--- src/rtl/dma_csr_pkg.sv ---
// Shared register map, bit positions and channel configuration type for the
// multi-channel DMA CSR block.
package dma_csr_pkg;

  // Byte offsets inside one channel window
  localparam logic [31:0] OFF_SRC_LO   = 32'h00;
  localparam logic [31:0] OFF_SRC_HI   = 32'h04;
  localparam logic [31:0] OFF_DST_LO   = 32'h08;
  localparam logic [31:0] OFF_DST_HI   = 32'h0C;
  localparam logic [31:0] OFF_LEN      = 32'h10;
  localparam logic [31:0] OFF_CTRL     = 32'h14;
  localparam logic [31:0] OFF_DESC_PTR = 32'h18;
  localparam logic [31:0] OFF_STATUS   = 32'h1C;

  // Byte offsets inside the global window
  localparam logic [31:0] GLB_IRQ_STATUS = 32'h0;
  localparam logic [31:0] GLB_IRQ_MASK   = 32'h4;
  localparam logic [31:0] GLB_INFO       = 32'h8;

  localparam int CTRL_START     = 0;
  localparam int CTRL_DESC_MODE = 1;

  localparam int STAT_BUSY = 0;
  localparam int STAT_DONE = 1;
  localparam int STAT_ERR  = 2;

  localparam logic [15:0] INFO_MAGIC   = 16'h0D4A;
  localparam logic [7:0]  INFO_VERSION = 8'h01;

  // Addresses are held at the widest supported size; unstored high bits stay 0.
  typedef struct packed {
    logic [63:0] src;
    logic [63:0] dst;
    logic [31:0] len;
    logic [31:0] desc_ptr;
    logic        desc_mode;
  } ch_cfg_t;

endpackage

--- src/rtl/dma_csr_chan.sv ---
// One DMA channel's register window: configuration, busy/done/err tracking,
// start pulse generation and interrupt set request.
module dma_csr_chan
  import dma_csr_pkg::*;
#(
  parameter int ADDR_W = 48
) (
  input  logic              clk,
  input  logic              rst_n,
  input  logic              wr_en,
  input  logic [31:0]       off,
  input  logic [31:0]       wdata,
  input  logic              done_pulse,
  output logic [31:0]       rdata,
  output logic              start,
  output logic [ADDR_W-1:0] src,
  output logic [ADDR_W-1:0] dst,
  output logic [31:0]       len,
  output logic              desc_mode,
  output logic [31:0]       desc_ptr,
  output logic              irq_set
);

  localparam int          HI_W    = ADDR_W - 32;
  localparam logic [31:0] HI_MASK = 32'((64'd1 << HI_W) - 64'd1);

  ch_cfg_t cfg_q, cfg_d;
  logic    busy_q, done_q, err_q, start_q;

  logic done_evt, busy_eff, is_cfg_wr, start_wr, start_acc, cfg_rej, status_wr;

  // A completion in the same cycle is handled before any write, so a
  // START arriving alongside it sees the channel as idle.
  assign done_evt  = done_pulse & busy_q;
  assign busy_eff  = busy_q & ~done_evt;
  assign is_cfg_wr = wr_en & ((off == OFF_SRC_LO) || (off == OFF_SRC_HI) ||
                              (off == OFF_DST_LO) || (off == OFF_DST_HI) ||
                              (off == OFF_LEN)    || (off == OFF_DESC_PTR) ||
                              (off == OFF_CTRL));
  assign start_wr  = wr_en & (off == OFF_CTRL) & wdata[CTRL_START];
  assign start_acc = start_wr & ~busy_eff;
  assign cfg_rej   = is_cfg_wr & busy_eff;
  assign status_wr = wr_en & (off == OFF_STATUS);

  always_comb begin
    // NOTE: default assignment first so no path leaves cfg_d unassigned (no latch).
    cfg_d = cfg_q;
    if (is_cfg_wr && !busy_eff) begin
      case (off)
        OFF_SRC_LO:   cfg_d.src[31:0]  = wdata;
        OFF_SRC_HI:   cfg_d.src[63:32] = wdata & HI_MASK;
        OFF_DST_LO:   cfg_d.dst[31:0]  = wdata;
        OFF_DST_HI:   cfg_d.dst[63:32] = wdata & HI_MASK;
        OFF_LEN:      cfg_d.len        = wdata;
        OFF_DESC_PTR: cfg_d.desc_ptr   = wdata;
        OFF_CTRL:     cfg_d.desc_mode  = wdata[CTRL_DESC_MODE];
        default:      cfg_d = cfg_q;
      endcase
    end
  end

  always_ff @(posedge clk or negedge rst_n) begin
    if (!rst_n) begin
      cfg_q   <= '0;
      busy_q  <= 1'b0;
      done_q  <= 1'b0;
      err_q   <= 1'b0;
      start_q <= 1'b0;
    end else begin
      // NOTE: non-blocking for all state so every flop samples pre-edge values.
      cfg_q   <= cfg_d;
      start_q <= start_acc;

      if (start_acc)     busy_q <= 1'b1;
      else if (done_evt) busy_q <= 1'b0;

      // Hardware set beats W1C; an accepted START opens a fresh transfer.
      if (start_acc)                            done_q <= 1'b0;
      else if (done_evt)                        done_q <= 1'b1;
      else if (status_wr && wdata[STAT_DONE])   done_q <= 1'b0;

      if (cfg_rej)                              err_q <= 1'b1;
      else if (status_wr && wdata[STAT_ERR])    err_q <= 1'b0;
    end
  end

  always_comb begin
    rdata = '0;
    case (off)
      OFF_SRC_LO:   rdata = cfg_q.src[31:0];
      OFF_SRC_HI:   rdata = cfg_q.src[63:32];
      OFF_DST_LO:   rdata = cfg_q.dst[31:0];
      OFF_DST_HI:   rdata = cfg_q.dst[63:32];
      OFF_LEN:      rdata = cfg_q.len;
      OFF_DESC_PTR: rdata = cfg_q.desc_ptr;
      OFF_CTRL:     rdata = {30'b0, cfg_q.desc_mode, 1'b0};
      OFF_STATUS:   rdata = {29'b0, err_q, done_q, busy_q};
      default:      rdata = '0;
    endcase
  end

  assign start     = start_q;
  assign src       = cfg_q.src[ADDR_W-1:0];
  assign dst       = cfg_q.dst[ADDR_W-1:0];
  assign len       = cfg_q.len;
  assign desc_mode = cfg_q.desc_mode;
  assign desc_ptr  = cfg_q.desc_ptr;
  assign irq_set   = done_evt;

endmodule

--- src/rtl/dma_csr_mc.sv ---
// Multi-channel DMA CSR front-end: cfg bus decode, registered responses,
// per-channel register windows and the aggregated interrupt.
module dma_csr_mc
  import dma_csr_pkg::*;
#(
  parameter int          NUM_CH    = 4,
  parameter int          ADDR_W    = 48,
  parameter logic [31:0] CH_STRIDE = 32'h40,
  parameter logic [31:0] GLB_BASE  = 32'h400
) (
  input  logic                     clk,
  input  logic                     rst_n,
  input  logic                     cfg_req_valid,
  input  logic                     cfg_req_we,
  input  logic [31:0]              cfg_req_addr,
  input  logic [31:0]              cfg_req_wdata,
  output logic                     cfg_resp_valid,
  output logic [31:0]              cfg_resp_rdata,
  output logic [NUM_CH-1:0]        ch_start,
  output logic [NUM_CH*ADDR_W-1:0] ch_src,
  output logic [NUM_CH*ADDR_W-1:0] ch_dst,
  output logic [NUM_CH*32-1:0]     ch_len,
  output logic [NUM_CH-1:0]        ch_desc_mode,
  output logic [NUM_CH*32-1:0]     ch_desc_ptr,
  input  logic [NUM_CH-1:0]        ch_done,
  output logic                     irq
);

  logic        wr, glb_hit;
  logic [31:0] glb_off, ch_idx, ch_off, rd_data;
  logic [31:0] ch_rdata [NUM_CH];
  logic [NUM_CH-1:0] irq_set, irq_status, irq_mask, irq_w1c;

  // The global window is checked first so it can never alias a channel.
  assign wr      = cfg_req_valid & cfg_req_we;
  assign glb_off = cfg_req_addr - GLB_BASE;
  assign glb_hit = (cfg_req_addr >= GLB_BASE) && (glb_off < 32'hC);
  assign ch_idx  = cfg_req_addr / CH_STRIDE;
  assign ch_off  = cfg_req_addr % CH_STRIDE;

  for (genvar i = 0; i < NUM_CH; i++) begin : g_ch
    dma_csr_chan #(.ADDR_W(ADDR_W)) u_chan (
      .clk        (clk),
      .rst_n      (rst_n),
      .wr_en      (wr && !glb_hit && (ch_idx == 32'(i))),
      .off        (ch_off),
      .wdata      (cfg_req_wdata),
      .done_pulse (ch_done[i]),
      .rdata      (ch_rdata[i]),
      .start      (ch_start[i]),
      .src        (ch_src[i*ADDR_W +: ADDR_W]),
      .dst        (ch_dst[i*ADDR_W +: ADDR_W]),
      .len        (ch_len[i*32 +: 32]),
      .desc_mode  (ch_desc_mode[i]),
      .desc_ptr   (ch_desc_ptr[i*32 +: 32]),
      .irq_set    (irq_set[i])
    );
  end

  assign irq_w1c = (wr && glb_hit && (glb_off == GLB_IRQ_STATUS)) ?
                   cfg_req_wdata[NUM_CH-1:0] : '0;

  always_ff @(posedge clk or negedge rst_n) begin
    if (!rst_n) begin
      irq_status <= '0;
      irq_mask   <= '0;
      irq        <= 1'b0;
    end else begin
      irq_status <= irq_set | (irq_status & ~irq_w1c);
      if (wr && glb_hit && (glb_off == GLB_IRQ_MASK))
        irq_mask <= cfg_req_wdata[NUM_CH-1:0];
      irq        <= |(irq_status & irq_mask);
    end
  end

  always_comb begin
    rd_data = '0;
    if (glb_hit) begin
      case (glb_off)
        GLB_IRQ_STATUS: rd_data = 32'(irq_status);
        GLB_IRQ_MASK:   rd_data = 32'(irq_mask);
        GLB_INFO:       rd_data = {INFO_MAGIC, 8'(NUM_CH), INFO_VERSION};
        default:        rd_data = '0;
      endcase
    end else begin
      for (int i = 0; i < NUM_CH; i++)
        if (ch_idx == 32'(i)) rd_data = ch_rdata[i];
    end
  end

  always_ff @(posedge clk or negedge rst_n) begin
    if (!rst_n) begin
      cfg_resp_valid <= 1'b0;
      cfg_resp_rdata <= '0;
    end else begin
      cfg_resp_valid <= cfg_req_valid;
      cfg_resp_rdata <= (cfg_req_valid && !cfg_req_we) ? rd_data : '0;
    end
  end

endmodule

--- config.mk ---
export PLATFORM = ihp-sg13g2
export DESIGN_NAME = dma_csr_mc
export DESIGN_NICKNAME = d
export VERILOG_FILES = /design/src/rtl/dma_csr_pkg.sv /design/src/rtl/dma_csr_chan.sv /design/src/rtl/dma_csr_mc.sv
export SDC_FILE = /design/constraint.sdc
export NUM_CORES = 1
export LEC_CHECK = 0
export ABC_CLOCK_PERIOD_IN_PS = 3700
export BUFFER_PORTS_ARGS = -buffer_cell sg13g2_buf_2
export CAP_MARGIN = 20
export CORE_ASPECT_RATIO = 0.75
export CORE_UTILIZATION = 60
export DETAILED_ROUTE_END_ITERATION = 12
export HOLD_SLACK_MARGIN = 0.06
export PLACE_DENSITY = 0.88
export SLEW_MARGIN = 20
export SYNTH_ARGS = -nofsm -noshare
export SYNTH_HDL_FRONTEND = slang
export SYNTH_SLANG_ARGS = --single-unit
export TNS_END_PERCENT = 100
--- constraint.sdc ---
create_clock -name clk -period 3.7 [get_ports clk]
set_clock_uncertainty 0.1 [all_clocks]
set_input_delay 0 -clock clk [delete_from_list [all_inputs] [get_ports clk]]
set_output_delay 0 -clock clk [all_outputs]
set_load 0.05 [all_outputs]
# After elaboration in Yosys (flattened, before gate mapping)
# Index checks and enable logic that the tools add are counted.
totals:
  register_bits: 702
  output_inout_bits: 682
classes:
  n_addsub: 1
  magnitude_cmp: 2
  eq_ne: 12
  muxes: 40
  n_bitwise: 45
  reduce_logical: 78
op_table:
  columns: ["op", "count"]
  rows:
  - ["$pmux 32 s8", 4]
  - ["$mux 32", 6]
  - ["$logic_not 32->1", 3]
  - ["$pmux 28 s3", 1]
  - ["$reduce_and 2->1", 28]
  - ["$eq 26x2->1 const B", 2]
  - ["$and 1x1->1", 33]
  - ["$eq 32x3->1 const B", 1]
  - ["$eq 32x4->1 const B", 1]
  - ["$ge 32x11->1 const B", 1]
  - ["$lt 32x4->1 const B", 1]
  - ["$sub 32x11->32 const B", 1]
  - ["$mux 1", 28]
  - ["$eq 26x1->1 const B", 1]
  - ["$eq 6x5->1 const B", 4]
  - ["$logic_and 1x1->1", 22]
  - ["$reduce_bool 2->1", 8]
  - ["$eq 6x4->1 const B", 2]
  - ["$reduce_bool 3->1", 4]
  - ["$and 4x4->4", 2]
  - ["$not 1->1", 8]
  - ["$eq 6x3->1 const B", 1]
  - ["$logic_not 1->1", 6]
  - ["$logic_or 1x1->1", 6]
  - ["4 further kinds", 4]

# Longest topological paths before layout
logic_depth:
  depth_word: 11
  ltp_mapped: 11

# Hierarchy
# From an unflattened synthesis, not the netlist that was laid out.
hier_totals:
  cells_unflattened: 2394
  area_unflattened_um2: 61346.5
modules_own_cells:
  columns: ["mod", "instances", "cells_per_inst", "area_per_inst_um2", "seq_area_each_um2"]
  rows:
  - ["dma_csr_chan", 4, 548, 14209.5, 8083.2]
  - ["dma_csr_mc", 1, 202, 4508.6, 2057.5]

# Least setup slack after synthesis
# Ideal clock, no wire load.
synth_path:
  kind: "input port to flip-flop"
  from: "in cfg_req_addr[23]"
  to: "reg g_ch[0].u_chan.cfg_q, in the netlist g_ch[0].u_chan.desc_ptr[16]"
  setup_ps: 121
  arrival_time_ps: 1176
  setup_slack_ps: 2303
  stages: 11
  n_path_buf: 5
  cell_sequence: "nor4_2 and4_1 buf_8 nand3_1 buf_4 nor4_2 buf_8 nand2_2 buf_8 buf_16 mux2_1"
synth_via:
  elab_chain_len: 9
synth_lines:
  columns: ["element", "line", "source"]
  rows:
  - ["from (decl)", "dma_csr_mc.sv:15", "input logic [31:0] cfg_req_addr,"]
  - ["$sub 32x11->32", "dma_csr_mc.sv:36", "assign glb_off = cfg_req_addr - GLB_BASE;"]
  - ["$lt 32x4->1", "dma_csr_mc.sv:37", "assign glb_hit = (cfg_req_addr >= GLB_BASE) && (glb_off < 32'hC);"]
  - ["$logic_and 1x1->1", "dma_csr_mc.sv:37", null]
  - ["$logic_not 1->1", "dma_csr_mc.sv:45", ".wr_en (wr && !glb_hit && (ch_idx == 32'(i))),"]
  - ["$logic_and 1x1->1", "dma_csr_mc.sv:45", null]
  - ["$logic_and 1x1->1 (*)", "dma_csr_mc.sv:45", null]
  - ["$and 1x1->1 (*)", "dma_csr_chan.sv:36", "assign is_cfg_wr = wr_en & ((off == OFF_SRC_LO) || (off == OFF_SRC_HI) ||"]
  - ["$logic_and 1x1->1 (*)", "dma_csr_chan.sv:48", "if (is_cfg_wr && !busy_eff) begin"]
  - ["$reduce_and 2->1 (no line) (*)", null, null]
  - ["to (signal assigned)", "dma_csr_chan.sv:71", "cfg_q <= cfg_d;"]
  - ["to (decl)", "dma_csr_chan.sv:27", "ch_cfg_t cfg_q, cfg_d;"]
# Every way passes the cells marked *; elsewhere a longest branch is shown, timed or not.
# A chain may end at the register's enable or synchronous reset.

# Final worst setup path
layout_path:
  from: "in cfg_req_addr[30]"
  to: "reg cfg_resp_rdata[11]"
layout_via:
  elab_chain_len: 7
layout_lines:
  columns: ["element", "line", "source"]
  rows:
  - ["parallel branches: the longest is 5 deep, another holds $sub 32x11->32", null, null]
  - ["$mux 32 (*)", "dma_csr_mc.sv:78", "if (glb_hit) begin"]
  - ["$mux 32 (*)", "dma_csr_mc.sv:97", "cfg_resp_rdata <= (cfg_req_valid && !cfg_req_we) ? rd_data : '0;"]
  - ["to (signal assigned)", "dma_csr_mc.sv:97", null]
  - ["to (decl)", "dma_csr_mc.sv:18", "output logic [31:0] cfg_resp_rdata,"]
# Every way passes the cells marked *.

==> results.json <==
{
  "start_util": 0.610,
  "areaGrowthSynthToFinish_pct": 17.7,
  "syn_avg_cell_area_sq_um": 24.3,
  "arrival_ps": 3410,
  "dp_hpwl_um": 145000,
  "utilization": 0.718,
  "critical-path-max-stage-delay_ps": 820,
  "fin_nets": 3616,
  "dieArea_sq_um": 126000,
  "antenna_cells": 0,
  "drtIter0Drc": 3503,
  "wl_per_cell_um": 53.6,
  "finalPower_mw": 17.5,
  "tightest_slew_ps": 1050,
  "grt_overflow": 0,
  "crit_path_end_kind": "flip-flop",
  "cp_slowest_cell": "nor2_1",
  "drv_fanout": 1,
  "synthCells": 2512,
  "critPathMaxFanout": 8,
  "finalCriticalPeriod_ps": 3310,
  "synth.distinct_cells": 32,
  "critical_path.top_delay_family": "buffers and inverters",
  "cts-htree-levels": 4,
  "period_share": 0.895,
  "layout_common_cells": "mux2_1 (793), buf_2 (772), dfrbpq_1 (702), buf_1 (398), a22oi_1 (257)",
  "antenna_found_initial": 0,
  "layout-drive-gt1-share": 0.262,
  "power_density_nw_per_um2": 243,
  "num_vias": 28100,
  "hold_viol_final": 0,
  "cts_tree": "built",
  "slew_violations": 0,
  "die_y_um": 312,
  "p_leak_nw": 2430,
  "first_pass_iters": 5,
  "setup_viol": 0,
  "ir_drop_mv": 4.78,
  "synth-main-ff-cell": "dfrbpq_1",
  "numCtsBuffers": 105,
  "synth-seq-cells": 702,
  "final_common_cell": "mux2_1",
  "dp_worst_setup_slack_ps": 942,
  "status": "complete, but fails checks",
  "timing.fmax_mhz": 302,
  "clkSinkCount": 702,
  "holdWs_ps": 119,
  "vias_per_cell": 7.93,
  "clk_pin_slew_worst_paths_ps": 30,
  "relSlewSlack": 0.582,
  "yosys_warnings": 1,
  "grt_pass1_wl_um": 264000,
  "portBuffers": 753,
  "antenna_left": 0,
  "worstPathCellList": "dlygate4sd3_1, buf_2, nor4_1, dlygate4sd3_1, and2_1, dlygate4sd3_1, nand2_2, buf_1, nor2_1, buf_2, buf_1, a22oi_1, a21oi_1",
  "cp_common_cell": "dlygate4sd3_1",
  "grt_util_all_layers": 0.188,
  "ioPinCount": 754,
  "coreArea_sq_um": 100000,
  "yosysSeqAreaShare": 0.562,
  "root_buffer": "buf_16",
  "path_buf_inv": 7,
  "wirelength_um": 190000,
  "start_kind": "input port",
  "violations": "max-fanout violations",
  "cts_setup_buffers": 0,
  "die-width_um": 404,
  "clock_latency_ps": 340,
  "drv_cap": 0,
  "grt_pass1_vias": 27400,
  "fin_tns_setup_ps": 0,
  "taps": 0,
  "hold_class": "in -> reg",
  "syn_area_sq_um": 61200,
  "syn-num-nets": 2584,
  "rows": 72,
  "setup_ws_ps": 388,
  "place_congestion": 0.607,
  "rsz0062_at_grt": "no",
  "path_class": "in -> reg",
  "drc_errors": 0,
  "fillers": 3775,
  "critPathRequiredTime_ps": 3790,
  "max-clock-path-buffers": 3,
  "grt_max_degree": 17
}
final timing paths:
kind	to	startpoint	slack, ps	cells past startpoint
worst min register to register	g_ch[1].u_chan.done_q$_DFFE_PN0P_	g_ch[1].u_chan.done_q$_DFFE_PN0P_	210	2
max in group asynchronous	cfg_resp_rdata[2]$_DFF_PN0_	rst_n	1900	8
min in group asynchronous	g_ch[1].u_chan.dst[41]$_DFFE_PN0P_	rst_n	210	2
worst max register to register	g_ch[2].u_chan.desc_ptr[10]$_DFFE_PN0P_	g_ch[2].u_chan.busy_q$_DFFE_PN0P_	1390	7
worst min-delay path	g_ch[2].u_chan.done_q$_DFFE_PN0P_	cfg_req_addr[22]	120	6
worst max-delay path	cfg_resp_rdata[11]$_DFF_PN0_	cfg_req_addr[30]	390	13
sequential cells by signal, summed over array words and instances, names as in the netlist:
register,flops
irq_mask,4
g_ch.u_chan.busy_q,4
g_ch.u_chan.desc_mode,4
g_ch.u_chan.start,4
g_ch.u_chan.len,128
g_ch.u_chan.dst,192
cfg_resp_rdata,32
g_ch.u_chan.err_q,4
irq,1
cfg_resp_valid,1
irq_status,4
g_ch.u_chan.desc_ptr,128
g_ch.u_chan.src,192
g_ch.u_chan.done_q,4
where the power goes:
group	switching [mW]	internal [mW]
sequential	0.000113	10.3
clock	2.35	4.43
combinational	0.305	0.136
total	2.66	14.8
synthesized netlist by cell type, types with 7 or more instances:
cell      count  area share
a21o_1       11      0.0023
a21oi_1      60      0.0089
a221oi_1     12      0.0028
a22oi_1     257       0.046
and2_1       19      0.0028
and3_1       10      0.0021
buf_1       135       0.016
buf_16       56       0.042
buf_2        60      0.0089
buf_4        19      0.0045
buf_8        37       0.014
dfrbpq_1    702        0.56
inv_1        10     0.00089
mux2_1      793        0.24
nand2_1     119       0.014
nand2_2      25      0.0045
nand2b_1      9      0.0013
nand3_1      46      0.0068
nand4_1      10      0.0018
nor2_1       15      0.0018
nor2b_1      15      0.0022
nor3_1        7      0.0010
nor4_2       10      0.0036
o21ai_1      49      0.0073
layer usage:
layer	track usage	vias to the layer above	wire, um
Metal4	0.0383	119	21200
Metal2	0.450	14000	87800
Metal3	0.281	2243	79700
Metal5	0.00384	-	1580
Metal1	-	11700	-
tightest hold or removal path: cells and delay by family:
kind | cells | cell delay (ps)
buffers and inverters | 1 | 50
and+or+nand+nor | 4 | 340
AOI/OAI and AO/OA | 1 | 100
logic make-up after synthesis:
kind of cell / count (synthesis) / share of synthesized area
DFF: 702 / 0.562
AOI/OAI and AO/OA: 389 / 0.0669
and+or+nand+nor: 306 / 0.0463
buffers and inverters: 317 / 0.0861
muxes: 798 / 0.238
layout make-up:
| cell class | count | area [sq um] | share of cell area |
|---|---|---|---|
| clock inverter | 1 | 7.26 | 0.000101 |
| clock buffer | 113 | 5130 | 0.0712 |
| inverter | 10 | 54.4 | 0.000756 |
| multi-input combinational | 1493 | 21500 | 0.299 |
| timing repair buffer | 1232 | 10900 | 0.151 |
| sequential | 702 | 34400 | 0.478 |
stage by stage:
stage / instances / instance area [sq um]
2_1_floorplan: 2512 / 61200
3_3_place_gp: 3380 / 65900
3_5_place_dp: 3380 / 65900
4_1_cts: 3551 / 72000
5_1_grt: 3551 / 72000
6_report: 3551 / 72000
timing repair:
item | in CTS | in global routing
resized for setup | 0 | 0
hold buffers | 57 | 0
endpoints found under the hold margin | 401 | 0
No activity file was read; power rests on OpenSTA's default activity.
